File: config.mk
export PLATFORM = ihp-sg13g2
export DESIGN_NAME = ldl_p2ram_pipe_v2
export DESIGN_NICKNAME = d
export VERILOG_FILES = /design/src/rtl/ldl_p2ram_pipe_v2.sv
export SDC_FILE = /design/constraint.sdc
export NUM_CORES = 1
export LEC_CHECK = 0
export BUFFER_PORTS_ARGS = -buffer_cell sg13g2_buf_4
export CAP_MARGIN = 10
export CORE_MARGIN = 22
export CORE_UTILIZATION = 55
export DETAILED_ROUTE_END_ITERATION = 6
export PLACE_DENSITY = 0.78
export SLEW_MARGIN = 40
export SYNTH_ARGS = -nofsm -noshare
export SYNTH_HDL_FRONTEND = slang
export SYNTH_SLANG_ARGS = --single-unit
File: constraint.sdc
create_clock -name clk -period 1.5 [get_ports clk]
set_clock_uncertainty 0.1 [all_clocks]
set_input_delay 0.075 -clock clk [delete_from_list [all_inputs] [get_ports clk]]
set_output_delay 0.075 -clock clk [all_outputs]
set_load 0.03 [all_outputs]
File: src/rtl/ldl_p2ram_pipe_v2.sv
// Simple dual-port RAM with one write port and one read port on a single clock.
// It supports byte-enable writes, a read latency of 1..4 cycles, a selectable
// same-address collision policy, and a hardware clear of the array after reset.
module ldl_p2ram_pipe_v2 #(
  parameter int unsigned    DW    = 32,
  parameter int unsigned    BW    = 8,
  parameter int unsigned    NB    = DW / BW,
  parameter int unsigned    DEPTH = 16,
  parameter int unsigned    AW    = $clog2(DEPTH),
  parameter int unsigned    RL    = 1,
  parameter int unsigned    WMODE = 0,
  parameter bit             CLR   = 1'b1,
  parameter logic [DW-1:0]  INIT  = '0
) (
  input  logic          clk,
  input  logic          rst,
  input  logic          we,
  input  logic [AW-1:0] wa,
  input  logic [NB-1:0] wbe,
  input  logic [DW-1:0] din,
  input  logic          re,
  input  logic [AW-1:0] ra,
  output logic [DW-1:0] dout,
  output logic          rv,
  output logic          coll,
  output logic          aerr,
  output logic          busy
);

  if ((DW % BW) != 0) begin : g_chk_dw
    $error("ldl_p2ram_pipe_v2: DW must be a multiple of BW");
  end
  if (RL < 1 || RL > 4) begin : g_chk_rl
    $error("ldl_p2ram_pipe_v2: RL must be in 1..4");
  end
  if (WMODE > 2) begin : g_chk_wmode
    $error("ldl_p2ram_pipe_v2: WMODE must be 0, 1 or 2");
  end

  localparam logic [AW:0]   DEPTH_W   = (AW+1)'(DEPTH);
  localparam logic [AW-1:0] LAST      = AW'(DEPTH - 1);
  localparam bit            BYPASS    = (WMODE == 1);
  localparam bit            FLAG_COLL = (WMODE == 2);

  typedef enum logic {S_IDLE, S_CLEAR} state_t;

  state_t        state, state_nxt;
  logic [AW-1:0] ptr, ptr_nxt;

  logic [DW-1:0] mem [DEPTH];

  logic          wa_in, ra_in, wr_ok, rd_ok, hit;
  logic [DW-1:0] rd_word;

  logic [DW-1:0] pd [RL];
  logic [RL-1:0] pv, pc, pa;

  assign busy  = (state == S_CLEAR);
  assign wa_in = ({1'b0, wa} < DEPTH_W);
  assign ra_in = ({1'b0, ra} < DEPTH_W);
  assign wr_ok = !busy && we && wa_in && (|wbe);
  assign rd_ok = !busy && re;
  assign hit   = wr_ok && rd_ok && ra_in && (wa == ra);

  // Clear FSM state register; reset always restarts the sweep from word 0.
  always_ff @(posedge clk) begin
    if (rst) begin
      state <= CLR ? S_CLEAR : S_IDLE;
      ptr   <= '0;
    end else begin
      state <= state_nxt;
      ptr   <= ptr_nxt;
    end
  end

  // Clear FSM next state: walk the pointer across the array, then leave to IDLE.
  always_comb begin
    state_nxt = state;
    ptr_nxt   = ptr;
    case (state)
      S_CLEAR: begin
        ptr_nxt = ptr + 1'b1;
        if (ptr == LAST) begin
          state_nxt = S_IDLE;
          ptr_nxt   = '0;
        end
      end
      default: ;
    endcase
  end

  // Array write port: the clear sweep takes priority, otherwise a byte-masked write.
  always_ff @(posedge clk) begin
    if (!rst) begin
      if (busy) begin
        mem[ptr] <= INIT;
      end else if (wr_ok) begin
        for (int unsigned i = 0; i < NB; i++) begin
          if (wbe[i]) mem[wa][i*BW +: BW] <= din[i*BW +: BW];
        end
      end
    end
  end

  // Read word at the issue cycle. Write-first mode merges enabled lanes of din.
  always_comb begin
    rd_word = '0;
    if (ra_in) begin
      rd_word = mem[ra];
      if (BYPASS && hit) begin
        for (int unsigned i = 0; i < NB; i++) begin
          if (wbe[i]) rd_word[i*BW +: BW] = din[i*BW +: BW];
        end
      end
    end
  end

  // Read pipeline: stage 0 captures the array read, later stages shift forward.
  // Data stages load only on a valid entry so dout holds between reads.
  always_ff @(posedge clk) begin
    if (rst) begin
      pv <= '0;
      pc <= '0;
      pa <= '0;
      for (int unsigned i = 0; i < RL; i++) pd[i] <= '0;
    end else begin
      pv[0] <= rd_ok;
      pc[0] <= FLAG_COLL && hit;
      pa[0] <= rd_ok && !ra_in;
      if (rd_ok) pd[0] <= rd_word;
      for (int unsigned i = 1; i < RL; i++) begin
        pv[i] <= pv[i-1];
        pc[i] <= pc[i-1];
        pa[i] <= pa[i-1];
        if (pv[i-1]) pd[i] <= pd[i-1];
      end
    end
  end

  assign dout = pd[RL-1];
  assign rv   = pv[RL-1];
  assign coll = pc[RL-1];
  assign aerr = pa[RL-1];

`ifndef SYNTHESIS
  // Simulation notices for flagged collisions and out-of-range addresses.
  always_ff @(posedge clk) begin
    if (!rst) begin
      if (FLAG_COLL && hit)
        $display("ldl_p2ram_pipe_v2: read/write collision at address %0d", ra);
      if (!busy && we && !wa_in)
        $display("ldl_p2ram_pipe_v2: write address %0d out of range, dropped", wa);
      if (rd_ok && !ra_in)
        $display("ldl_p2ram_pipe_v2: read address %0d out of range", ra);
    end
  end
`endif

endmodule

==> metrics list, run 1 <==
- Result of the run: finished with violations
- Violations in the final reports: max-fanout violations, negative setup slack
- Sum of buffers and inverters on the critical path: 4
- Number of clock sinks seen by CTS: 550
- TritonCTS built the clock tree.
- The floorplan has 78 rows.
* Pin count of the biggest net entering global routing: 17
- Slowest stage delay, CP: 0.21 ns
* Cell types occupying the most area after synthesis: sg13g2_dfrbpq_1 (56%), sg13g2_mux2_1 (20%), sg13g2_mux4_1 (9.8%), sg13g2_buf_4 (3.2%), sg13g2_buf_8 (2.2%)
- In the routed layout, each cell is associated on average with a via count of 6.157.
- Among cell families on the critical path, the largest total delay comes from buffers and inverters.
- Number of stages on the worst setup path: 8
* Number of vias after detailed routing: 16030
- Buffers inserted during clock tree synthesis total 86.
- Routed wire length on Metal4: 2877 µm
* Metal2 layer wirelength in the final routing: 49980 µm
- Post-layout util: 68.16%
* Max-capacitance violation count: 0
- Uppermost routed layer: Metal5
- The first global-routing pass estimated 137300 µm of wire.
- STA classifies the critical path startpoint as a flip-flop.
* Worst hold slack after final layout: 0.03819 ns
* Post-synthesis area per instance: 27.16 µm²
- sg13g2_dfrbpq_1 is the most common cell in the netlist.
- The net count of the finished layout is 2642.
* Metal3 routed wirelength: 40010 µm
- Summed over all layers, the global routing overflow is 0.
- Rel. slew slack: 89.93%
- After detailed routing, the total wire length is 92900 µm.
* Clock period minus final worst setup slack: 1.579 ns
* FILL cells: 3556
- Initial antenna violation count: 0
* Data required time at the worst endpoint: 1.60 ns
* Number of register bits inferred by synthesis: 550
* Setup repair after global routing missed its margin: yes
- Static timing analysis puts the maximum clock frequency at 633.5 MHz.
* Area of the multi-input gates: 17730 µm²
* Library cells used by synthesis: 31
- CTS H-tree lvls: 4
- Global-route usage over all layers: 10.29%
- During tapcell insertion the tool placed 0 well taps.
- In this run the horizontal extent of the chip is 339.8 µm.
- Number of instances in the placed design: 2465
* Quantity of I/O buffers inserted on ports: 81
- Setup-violating endpoint count in the final report: 172
- Synthesis handed over a netlist of 1772 instances.
- From bottom edge to top edge, the die measures 339.8 µm.
* R2r worst-path depth: 8
- Final Slew Violations: 0
- Share of the synthesized area in the top cell type: 55.99%
* Via count of the first global-routing pass: 17400
- Clock latency on the worst-skew pair: 0.33 ns
* Non-Filler Cell Area, Final: 59420 µm²
- Area after DPL: 54170 µm²
* Top Ports: 84
- The number of hold violations in the final report came to 0.
* Clk Tree Root Cell: sg13g2_buf_16
- Once the floorplan was initialized, standard cells occupied 55.20% of the core.
- Largest area contributor in the netlist: sg13g2_dfrbpq_1
* Leakage power summed over all cells: 2259 nW
- Among all stages on the critical path, the largest delay is contributed by sg13g2_nor4_2.
- Once routing completed, OpenROAD measured the worst setup slack at -0.07864 ns.
- FF+latch area: 26950 µm²
- Post-route fraction of the period consumed by the critical path: 105.2%
* Worst min path class: input port to flip-flop
- Post-route DRC violation count: 0
- STA classifies the critical path endpoint as a flip-flop.
- Critical path start-end classification: flip-flop to flip-flop
- Tracing the worst setup path back leads to its startpoint at busy$_SDFF_PP1_.
- After clock tree synthesis, the clock-pin slew on the worst setup and hold paths is 0.02 ns.
* Power per cell area: 591.4 nW/µm²
- DIE AREA: 115500 µm²
- Setup total negative slack on the finished layout was measured at -4.589 ns.
- Bufs on Longest Clock Path: 3
- Worst path arrival time: 1.68 ns
- Syn Std Cell Area: 48130 µm²
- The share of the Yosys chip area taken by registers is 55.99%.
- The repair_antennas step left the layout with diodes totalling 0.
* Pre-Repair DR Iteration Count: 5
* Warning count from the yosys run: 1
- Max-fanout violation count: 1
- Crit-path cells: nor4_2 > buf_8 > buf_8 > nand3_1 > buf_4 > o21ai_1 > buf_8 > mux2_1
* Reg2Reg Launch Point: busy$_SDFF_PP1_
- In this design, the critical path's most frequently occurring cell is sg13g2_buf_8.
- Top_reg_cell synth: sg13g2_dfrbpq_1
* Peak supply drop: 10.24 mV
- Number of nets with antenna violations after detailed routing: 0
- Critical path endpoint: mem[7][4]$_DFFE_PP_
* Worst Setup Slack post-DPL: -0.1559 ns
- List of most frequent post-synthesis cells: sg13g2_dfrbpq_1 (550), sg13g2_mux2_1 (543), sg13g2_mux4_1 (124), sg13g2_buf_4 (106), sg13g2_a22oi_1 (66)
- Slew at the pin closest to its max-slew limit: 0.2526 ns
- Of all nets on the critical path, the largest fanout is 8.
- After the flow finishes, the layout carries non-filler instances totaling 2604.
- The endpoint identified for the worst register-to-register timing path is mem[7][4]$_DFFE_PP_.
- Of the cells placed in the final design, the portion with a size suffix greater than 1 is 17.47%.
* Reg2Reg Setup Slack: -0.08 ns
* Area growth from synthesis to layout: 23.47%
* Overall power: 35.14 mW
- Final estimated routing congestion in global placement: 0.4990
- Hpwl dp: 64620 µm
- The detailed router finished its first iteration with 696 violations.
- Dividing the detail-routed wire length by the instance count gives 35.68 µm.
* Core footprint: 87180 µm²
==> cells by family (layout without fill, tap and decap cells) <==
| family | after synthesis | count (layout) | share of synthesized area (%) |
|---|---|---|---|
| xor+xnor | 4 | 4 | 0.1207 |
| mux | 667 | 667 | 30.29 |
| flops | 550 | 550 | 55.99 |
| simple gates | 162 | 162 | 3.220 |
| other cells | 2 | 552 | 0.03016 |
| compound gates | 144 | 144 | 3.143 |
| buf+inv | 243 | 525 | 7.205 |
==> layout make-up <==
| type | instances | area share (%) |
|---|---|---|
| flip-flops and latches | 550 | 45.35 |
| multi-input cells | 977 | 29.83 |
| repair buffers | 416 | 10.54 |
| clock buffers | 97 | 7.405 |
| tie cells | 552 | 6.742 |
| inverters | 11 | 0.1221 |
| clock inverters | 1 | 0.01221 |
==> power by group <==
part / switching (mW) / internal [mW] / total (mW)
Clock: 4.53 / 9.38 / 13.9
Sequential: 0.0163 / 19.9 / 19.9
Combinational: 0.583 / 0.709 / 1.29
Total: 5.13 / 30.0 / 35.1
==> layout by cell type (no fill, tap or decap) <==
cell and instances:
sg13g2_o21ai_1 60, sg13g2_nor2b_2 2, sg13g2_nor3_1 2, sg13g2_xnor2_1 4, sg13g2_buf_8 118, sg13g2_tiehi 550
sg13g2_or2_1 2, sg13g2_and2_1 28, sg13g2_nand3_1 16, sg13g2_a22oi_1 66, sg13g2_or4_1 1, sg13g2_inv_8 1
sg13g2_buf_16 100, sg13g2_inv_1 10, sg13g2_dfrbpq_2 2, sg13g2_dlygate4sd3_1 20, sg13g2_a21oi_2 13, sg13g2_nand2b_1 9
sg13g2_nor2b_1 7, sg13g2_buf_4 125, sg13g2_mux4_1 124, sg13g2_nand2_1 47, sg13g2_buf_1 88, sg13g2_nor4_2 6
sg13g2_dfrbpq_1 548, sg13g2_tielo 2, sg13g2_mux2_1 543, sg13g2_and2_2 8, sg13g2_a21o_1 2, sg13g2_nand3b_1 2
sg13g2_nor2_1 10, sg13g2_nand4_1 8, sg13g2_nor3_2 10, sg13g2_inv_2 1, sg13g2_nand2_2 4, sg13g2_a21o_2 3
sg13g2_buf_2 62
==> worst register-to-register path: cells and delay by family, from the launching register on <==
family                 cells  stage delay, ns
multiplexers               1            0.18
AO/OA/AOI/OAI              1            0.20
buffers and inverters      4            0.49
flip-flops                 1            0.19
AND/OR/NAND/NOR            2            0.29
==> what timing repair did <==
action                                 in CTS  in global routing
gates resized for setup                    13                 48
pin swaps                                  11                 20
hold buffers                               20                  0
setup endpoints to repair                 198                494
setup buffers                               9                 12
endpoints found under the hold margin      45                  0
==> worst min path at each step <==
stage | to | depth (start not counted) | slack, ns | start
floorplan | rv$_SDFF_PP0_ | 3 | 0.17 | re
global placement | mem[1][16]$_DFFE_PP_ | 1 | 0.21 | mem[1][16]$_DFFE_PP_
detailed placement | mem[8][20]$_DFFE_PP_ | 1 | 0.21 | mem[8][20]$_DFFE_PP_
CTS | mem[11][25]$_DFFE_PP_ | 4 | 0.0003 | din[25]
global route | mem[3][31]$_DFFE_PP_ | 4 | 0.001 | din[31]
finish | mem[7][31]$_DFFE_PP_ | 4 | 0.04 | din[31]
==> layer usage <==
metal | vias up | GRT usage, %
Metal1 | 8113 | -
Metal2 | 7545 | 25.59
Metal3 | 371 | 16.18
Metal4 | 4 | 0.3666
Metal5 | - | 0
==> flip-flops by register name, summed over array words and instances, names as in the netlist <==
| signal | cells |
|---|---|
| pd | 32 |
| rv | 1 |
| busy | 1 |
| ptr | 4 |
| mem | 512 |
Note: power is estimated with default switching activity, not from simulation.
==> run 2: changes to the inputs <==
Settings changed: ABC_AREA set to 1, CELL_PAD_IN_SITES_DETAIL_PLACEMENT set to 1, CELL_PAD_IN_SITES_GLOBAL_PLACEMENT set to 1, CORE_UTILIZATION 55 to 46, PLACE_DENSITY 0.78 to unset, PLACE_DENSITY_LB_ADDON set to 0.1.
==> run 2 against run 1 <==
- the flow still finishes with violations (max-fanout violations, negative setup slack)
- register-to-register slack got worse by 0.09 ns
- sequential power about the same
- hold slack improved by 0.028 ns
- global-route usage increased by 1.4 points
- first-iteration DRC count increased by 88%
- critical path type is now input port to flip-flop
==> metrics list, run 2 <==
- Overall power: 36.27 mW (+3.2%)
- The final setup violation count is 512 (+200%).
* Grt total ovfl: 0 (unchanged)
- Worst hold slack after final layout: 0.06572 ns (+0.02753 ns)
- Result of the run: finished with violations
* Hpwl dp: 113700 µm (+76%)
* Average wire per cell in the routed design: 30.73 µm (-14%)
- Total wire length after detailed routing: 147800 µm (+59%)
* CTS Buf Count: 86 (unchanged)
- Pre-Repair DR Iteration Count: 4 (-1)
- DIE AREA: 164000 µm² (+42%)
- The number of diodes came to 0 (unchanged).
* Warning count from the yosys run: 1 (unchanged)
* First-pass GRT wire length: 220600 µm (+61%)
- Tapcell count: 0 (unchanged)
- The final cell count without fillers came to 4810 (+85%).
* Via count of the first global-routing pass: 28850 (+66%)
* Final estimated routing congestion in global placement: 0.5043 (+1.1%)
* Setup TNS Final: -82.35 ns (-77.76 ns)
- Number of vias after detailed routing: 26800 (+67%)
- The fraction of synthesized cell area taken by the top area cell type is 44.95% (-11 points).
- Power per cell area: 491.0 nW/µm² (-17%)
- Among all flip-flop cells after synthesis, the most frequent one is sg13g2_dfrbpq_1.
- Area after DPL: 68170 µm² (+26%)
- Leaving out fill and tap cells, the most frequent cells in the layout are sg13g2_nand2_2 (915), sg13g2_nand3_1 (780), sg13g2_tiehi (550).
- Rel. slew slack: 88.97% (-0.95 points)
- The multiplexer share of the synthesized area came to 0% (-30 points).
* Most common cell after layout, fill and taps aside: sg13g2_nand2_2
- Critical path endpoint category: flip-flop
- The number of filler instances in the final layout was 8543 (+140%).
* Registers with the highest flip-flop counts: mem x512, pd x32, ptr x4
- Post-synthesis instance total: 3755 (+110%)
- The share of layout cells above drive strength 1 came to 33.66% (+16 points).
- Number of nets with antenna violations after detailed routing: 0 (unchanged)
* Leakage power summed over all cells: 3603 nW (+60%)
* Final hold vios: 0 (unchanged)
- The final worst-path setup slack is -0.2161 ns (-0.1374 ns).
* Setup repair after global routing missed its margin: yes
* Max Fclk: 582.7 MHz (-8.0%)
- Traced cell by cell, the critical path runs through buf_4 > dlygate4sd3_1 > inv_8 > nand2_1 > nor2_2 > nor2_2 > nand2_2 > buf_2 > nand2_2 > nand2_2 > nor2_2 > buf_2 > buf_8 > nand3_1 > buf_8 > nand2_2 > nand2_2.
* Data required time at the worst endpoint: 1.63 ns (+0.03 ns)
- Die height: 405 µm (+19%)
* Largest Register: mem
- Peak supply drop: 22.13 mV (+120%)
* Area growth from synthesis to layout: 23.23%
- Effective utilization at floorplan: 46.31% (-8.9 points)
* Worst min path class: input port to flip-flop
- Global-route usage over all layers: 11.65% (+1.4 points)
- After synthesis, the largest family of logic cells by area is simple AND/OR/NAND/NOR gates.
* Max-capacitance violation count: 0 (unchanged)
* Critical path start-end classification: input port to flip-flop
- Clk Tree Root Cell: sg13g2_buf_16
- For this design, the slowest cell found on the critical path is sg13g2_dlygate4sd3_1.
- The number of distinct library cells after synthesis was 26 (-16%).
- List of most frequent post-synthesis cells: sg13g2_nand2_2 (906), sg13g2_nand3_1 (780), sg13g2_dfrbpq_1 (550), sg13g2_nand2_1 (238), sg13g2_o21ai_1 (191)
- The flip-flop count of the largest register, all copies and words added was 512 (unchanged).
- The count of final max-slew check failures is 0 (unchanged).
* Critical Path Most Common Cell: sg13g2_nand2_2
- The number of DRC violations after detailed-routing iteration 0 is 1310 (+88%).
- The clock slew at the register clock pins of the worst setup and hold paths came to 0.03 ns (about the same).
* Kind of start point of the critical path: input port
- The count of buffers from port buffering was 81 (unchanged).
* Post-synthesis area per instance: 15.96 µm² (-41%)
- The total number of nets in the final design came to 4848 (+83%).
* Area of the multi-input gates: 25470 µm² (+44%)
- The worst-case clock buffer depth is 3 (unchanged).
* Post-route fraction of the period consumed by the critical path: 114.4% (+9.2 points)
- The cell area after layout is 73880 µm² (+24%).
- CTS H-tree lvls: 4 (unchanged)
* Area fraction in compound gates after synthesis: 6.099% (+3.0 points)
* Reg2Reg Setup Slack: -0.17 ns (-0.09 ns)
* Pin count of the biggest net entering global routing: 17 (unchanged)
- The maximum single-stage delay on the critical path came to 0.43 ns (+0.22 ns).
- Seq/Total Area, Yosys: 44.95% (-11 points)
- The cell area after synthesis is 59950 µm² (+25%).
- Core footprint: 129400 µm² (+48%)
* Top Ports: 84 (unchanged)
- The highest fanout seen on the critical path was 8 (unchanged).
* Clock latency on the worst-skew pair: 0.35 ns (+0.02 ns)
* Clock tree from TritonCTS: built
- Number of register bits inferred by synthesis: 550 (unchanged)
* Via-per-instance ratio: 5.572 (-9.5%)
- Worst path arrival time: 1.84 ns (+0.16 ns)
- Post-route DRC violation count: 0 (unchanged)
* Worst Setup Slack post-DPL: -0.1991 ns (-0.04324 ns)
* Largest area contributor in the netlist: sg13g2_dfrbpq_1
* Initial antenna violation count: 0 (unchanged)
- The count of clock tree sinks is 550 (unchanged).
- Clock period minus final worst setup slack: 1.716 ns (+0.1374 ns)
- The final reports fail on max-fanout violations, negative setup slack.
* Number of rows created at floorplan: 95 (+22%)
* Number of instances in the placed design: 4656 (+89%)
* Max-fanout violation count: 1 (unchanged)
- Yosys instantiated no cell more often than sg13g2_nand2_2.
* XOR/XNOR Fraction of Synth Area: 0% (-0.12 points)
- The width of the die came to 405 µm (+19%).
* FF+latch area: 26950 µm² (about the same)
* Post-layout util: 57.07% (-11 points)
* Slew at the pin closest to its max-slew limit: 0.2765 ns (+0.02393 ns)
* Basic-gate share of the synthesized area counting and, or, nand and nor cells: 36.30% (+33 points)
- Ranked by total cell area, the synthesized netlist is headed by sg13g2_dfrbpq_1 (45%), sg13g2_nand2_2 (16%), sg13g2_nand3_1 (12%), sg13g2_buf_16 (4.5%), sg13g2_o21ai_1 (2.9%).
run 2: cell types whose count changed after synthesis, sizes merged, moves of 20 or more:
cell    change
a21o       +20
a21oi     +164
a22oi      -66
and2       -32
buf       +169
inv       +139
mux2      -543
mux4      -124
nand2    +1093
nand2b    +175
nand3     +764
nor2       +63
nor2b      +36
o21ai     +131
run 2: power by group:
group	internal [mW]	switching (mW)
Clock	9.39	4.81
Combinational	0.875	1.32
Sequential	19.9	0.00490
run 2: worst paths after layout:
check,startpoint,endpoint,cells past startpoint
setup / recovery,rst,mem[2][18]$_DFFE_PP_,17
hold / removal,din[26],mem[0][26]$_DFFE_PP_,6
setup reg to reg,busy$_SDFF_PP1_,mem[2][18]$_DFFE_PP_,15
hold reg to reg,mem[14][1]$_DFFE_PP_,mem[14][1]$_DFFE_PP_,2
run 2: kinds of logic (layout without fill, tap and decap cells):
group                  count (synthesis)  count (layout)
AND/OR/NAND/NOR                     2259            2259
buffers and inverters                551            1056
flip-flops                           550             550
AO/OA/AOI/OAI                        393             393
other                                  2             552
run 2: layout make-up:
cell class	count	area share, %
flip-flops and latches	550	36.47
inverters	150	1.157
tie cells	552	5.423
clock inverters	1	0.009824
repair buffers	808	16.51
clock buffers	97	5.956
multi-input cells	2652	34.47
run 2: metal layers:
metal / global-route usage [%] / vias up / routed length [µm]
Metal1: - / 14130 / -
Metal2: 28.87 / 12310 / 80470
Metal3: 18.61 / 347 / 64470
Metal4: 0.1330 / 5 / 2839
Metal5: 0 / - / 42
run 2: critical path: cells and delay by family:
kind,cells,cell delay [ns]
AND/OR/NAND/NOR,10,0.79
buffers and inverters,7,0.98
run 2: what timing repair did:
item / 4_1_cts / 5_1_grt
hold buffers: 29 / 0
pin swaps: 25 / 71
resized for setup: 34 / 30
setup buffers: 18 / 11
setup endpoints to repair: 512 / 512
endpoints found under the hold margin: 200 / 0
==> run 3: changes to the inputs <==
Settings changed: CORE_UTILIZATION 46 to 51, SETUP_SLACK_MARGIN set to 0.3.
Clock period 1.5 ns to 1.6 ns, I/O delays scaled along.
==> run 3 against run 2 <==
- the flow still finishes with violations (max-fanout violations, negative setup slack)
- global-route usage increased by 1.4 points
- via count increased by 3.4%
- hold slack got worse by 0.032 ns
- sequential power decreased by 7%
- largest power group unchanged
- flip-flop and latch count unchanged
==> metrics list, run 3 (synthesis results as in run 2) <==
- Result of the run: finished with violations
- Violations in the final reports: max-fanout violations, negative setup slack
- Kind of start point of the critical path: input port
* Largest Register: mem
- Nets: 4833 (-0.31%)
- Traced cell by cell, the critical path runs through buf_4 > dlygate4sd3_1 > inv_8 > nand2_1 > nor2_2 > nor2_2 > nand2_2 > buf_2 > nand2b_2 > nand2_2 > nor2_2 > buf_8 > buf_8 > nand3_1 > buf_8 > nand2_2 > nand2_2.
* Max-fanout violation count: 1 (unchanged)
* Hpwl dp: 112100 µm (-1.4%)
* Worst hold slack after final layout: 0.03358 ns (-0.03214 ns)
- Critical path endpoint category: flip-flop
* Final Slew Violations: 0 (unchanged)
* Top library cells by usage in the layout, fill and taps aside: sg13g2_nand2_2 (986), sg13g2_nand3_1 (780), sg13g2_tiehi (550)
* Post-route fraction of the period consumed by the critical path: 109.5%
- The number of cell instances on the worst register-to-register path was 16 (+1).
* Number of clock sinks seen by CTS: 550 (unchanged)
- Share of cells above drive strength 1: 34.95% (+1.3 points)
- The power per cell area is 458.4 nW/µm² (-6.6%).
- Among the stages of the critical path, the cell type that occurs most often is sg13g2_nand2_2.
* Die Span X: 386.8 µm (-4.5%)
* Global-route usage over all layers: 13.00% (+1.4 points)
- Via count of the first global-routing pass: 28850 (-0.010%)
* Clk Tree Root Cell: sg13g2_buf_16
* Peak supply drop: 12.65 mV (-43%)
* Core footprint: 116600 µm² (-9.9%)
* Leakage power summed over all cells: 2774 nW (-23%)
* Number of stages on the worst setup path: 17 (unchanged)
- Setup-violating endpoint count in the final report: 512 (unchanged)
- The number of detailed-routing iterations run before antenna repair is 5 (+1).
- The count of buffers from port buffering was 81 (unchanged).
- CTS clock-pin slew for the worst setup and hold paths: 0.02 ns (about the same)
- Via-per-instance ratio: 5.780 (+3.7%)
- The arrival time of the worst setup path came to 1.88 ns (+0.04 ns).
* Registers with the highest flip-flop counts: mem x512, pd x32, ptr x4
- Routed wire length on Metal4: 5609 µm (+98%)
- Effective utilization at floorplan: 51.42% (+5.1 points)
- The worst-case clock buffer depth was 3 (unchanged).
- The worst setup path is of the input port to flip-flop kind.
- The site row count was 90 (-5.3%).
- Worst min path class: input port to flip-flop
- Number of nets with antenna violations after detailed routing: 0 (unchanged)
* Rel. slew slack: 89.98% (+1.0 points)
- The critical path starts at rst.
- The number of hold violations in the final report is 0 (unchanged).
* CTS Buf Count: 86 (unchanged)
- Overall power: 34.03 mW (-6.2%)
- Static timing analysis puts the maximum clock frequency at 570.8 MHz.
- The flip-flop count of the largest register, all copies and words added came to 512 (unchanged).
- TritonCTS built the clock tree.
- Metal2 layer wirelength in the final routing: 84050 µm (+4.4%)
- Top Ports: 84 (unchanged)
* Reg2Reg Launch Point: busy$_SDFF_PP1_
- In this design, the largest share of critical-path delay is due to buffers and inverters.
- The final worst-path setup slack is -0.1520 ns (+0.06404 ns).
* Number of vias after detailed routing: 27720 (+3.4%)
- The final weighted congestion of routability-driven global placement is 0.5011 (-0.63%).
* Data required time at the worst endpoint: 1.73 ns (+0.10 ns)
- The total wirelength of the detailed-routed design was 150700 µm (+2.0%).
- Setup repair after global routing could not meet its margin everywhere.
- The routed length on Metal3 came to 60970 µm (-5.4%).
- The die footprint came to 149600 µm² (-8.8%).
- Post-layout util: 63.68% (+6.6 points)
* Die height: 386.8 µm (-4.5%)
- Area growth from synthesis to layout: 23.86%
- Reg2Reg Setup Slack: -0.12 ns (+0.05 ns)
- The number of filler instances in the final layout is 7497 (-12%).
- Average wire per cell in the routed design: 31.43 µm (+2.3%)
* Clock period minus final worst setup slack: 1.752 ns
- Sum of buffers and inverters on the critical path: 7 (unchanged)
* CTS H-tree lvls: 4 (unchanged)
* Area after DPL: 67300 µm² (-1.3%)
- Non-Filler Cell Area, Final: 74250 µm² (+0.51%)
- First-pass GRT wire length: 222900 µm (+1.0%)
- The total of max-cap violations came to 0 (unchanged).
* Tapcell count: 0 (unchanged)
- The endpoint identified for the worst register-to-register timing path is mem[2][1]$_DFFE_PP_.
- Post-route DRC violation count: 0 (unchanged)
- Grt total ovfl: 0 (unchanged)
* Master of the slowest instance on the critical path: sg13g2_dlygate4sd3_1
- Antenna diode instance count: 0 (unchanged)
- Pin count of the biggest net entering global routing: 17 (unchanged)
- In this run the worst setup path terminates at mem[14][4]$_DFFE_PP_.
* Most common cell after layout, fill and taps aside: sg13g2_nand2_2
- Maximum fanout along the worst path: 8 (unchanged)
- Clock latency on the worst-skew pair: 0.35 ns (about the same)
- The number of DRC violations after detailed-routing iteration 0 is 1453 (+11%).
* Slowest stage delay, CP: 0.44 ns (about the same)
- The number of antenna violations at the first check in global routing was 0 (unchanged).
* Slew at the pin closest to its max-slew limit: 0.2512 ns (-0.02536 ns)
[run 3: cell count changes in the layout (fill, tap and decap cells not counted), sizes merged]
cell	delta
buf	-15
[run 3: per-layer routing]
layer	share of wire (%)	track usage (%)	vias to the layer above
Metal1	-	-	14120
Metal5	0.061	0	-
Metal2	56	33.86	12950
Metal3	40	19.08	632
Metal4	3.7	0.6326	9
[run 3: tightest hold or removal path: stages]
cell,delay [ns]
sg13g2_buf_4,0.07
sg13g2_a21oi_2,0.08
sg13g2_buf_8,0.11
sg13g2_nand2_1,0.04
sg13g2_nand2_1,0.05
[run 3: final cells by class]
type	count	area (µm²)	share of cell area [%]
inverters	150	858.2	1.156
clock buffers	97	4400	5.926
flip-flops and latches	550	26950	36.29
tie cells	552	4006	5.396
multi-input cells	2652	25720	34.64
clock inverters	1	7.258	0.009775
repair buffers	793	12310	16.58
[run 3: per-stage QoR]
| stage | cells | setup slack, ns | TNS [ns] |
|---|---|---|---|
| finish | 4795 | -0.1520 | -33.77 |
| global route | 4795 | -0.2377 | -86.96 |
| CTS | 4780 | -0.1111 | -23.72 |
| detailed placement | 4620 | -0.1977 | -31.04 |
| global placement | 4617 | -0.06177 | -2.248 |
| floorplan | 4305 | 0.01464 | 0 |
[run 3: worst min path at each step]
stage	startpoint	endpoint	cells after the start
floorplan	rst	ptr[0]$_SDFFE_PP0P_	2
global placement	mem[2][18]$_DFFE_PP_	mem[2][18]$_DFFE_PP_	2
detailed placement	mem[1][2]$_DFFE_PP_	mem[1][2]$_DFFE_PP_	2
CTS	re	pd[0][6]$_SDFFCE_PN0P_	5
global route	re	pd[0][6]$_SDFFCE_PN0P_	5
finish	re	pd[0][5]$_SDFFCE_PN0P_	5
[run 3: repair_timing]
| action | 4_1_cts | 5_1_grt |
|---|---|---|
| pin swaps | 100 | 118 |
| endpoints found under the setup margin | 522 | 534 |
| setup buffers | 33 | 15 |
| resized for setup | 143 | 93 |
| hold buffers | 29 | 1 |
| endpoints found under the hold margin | 178 | 5 |
| cloned | 0 | 0 |
[run 3: report_power, final]
group | internal [mW] | switching (mW)
Sequential | 18.6 | 0.00442
Clock | 8.80 | 4.52
Combinational | 0.831 | 1.25
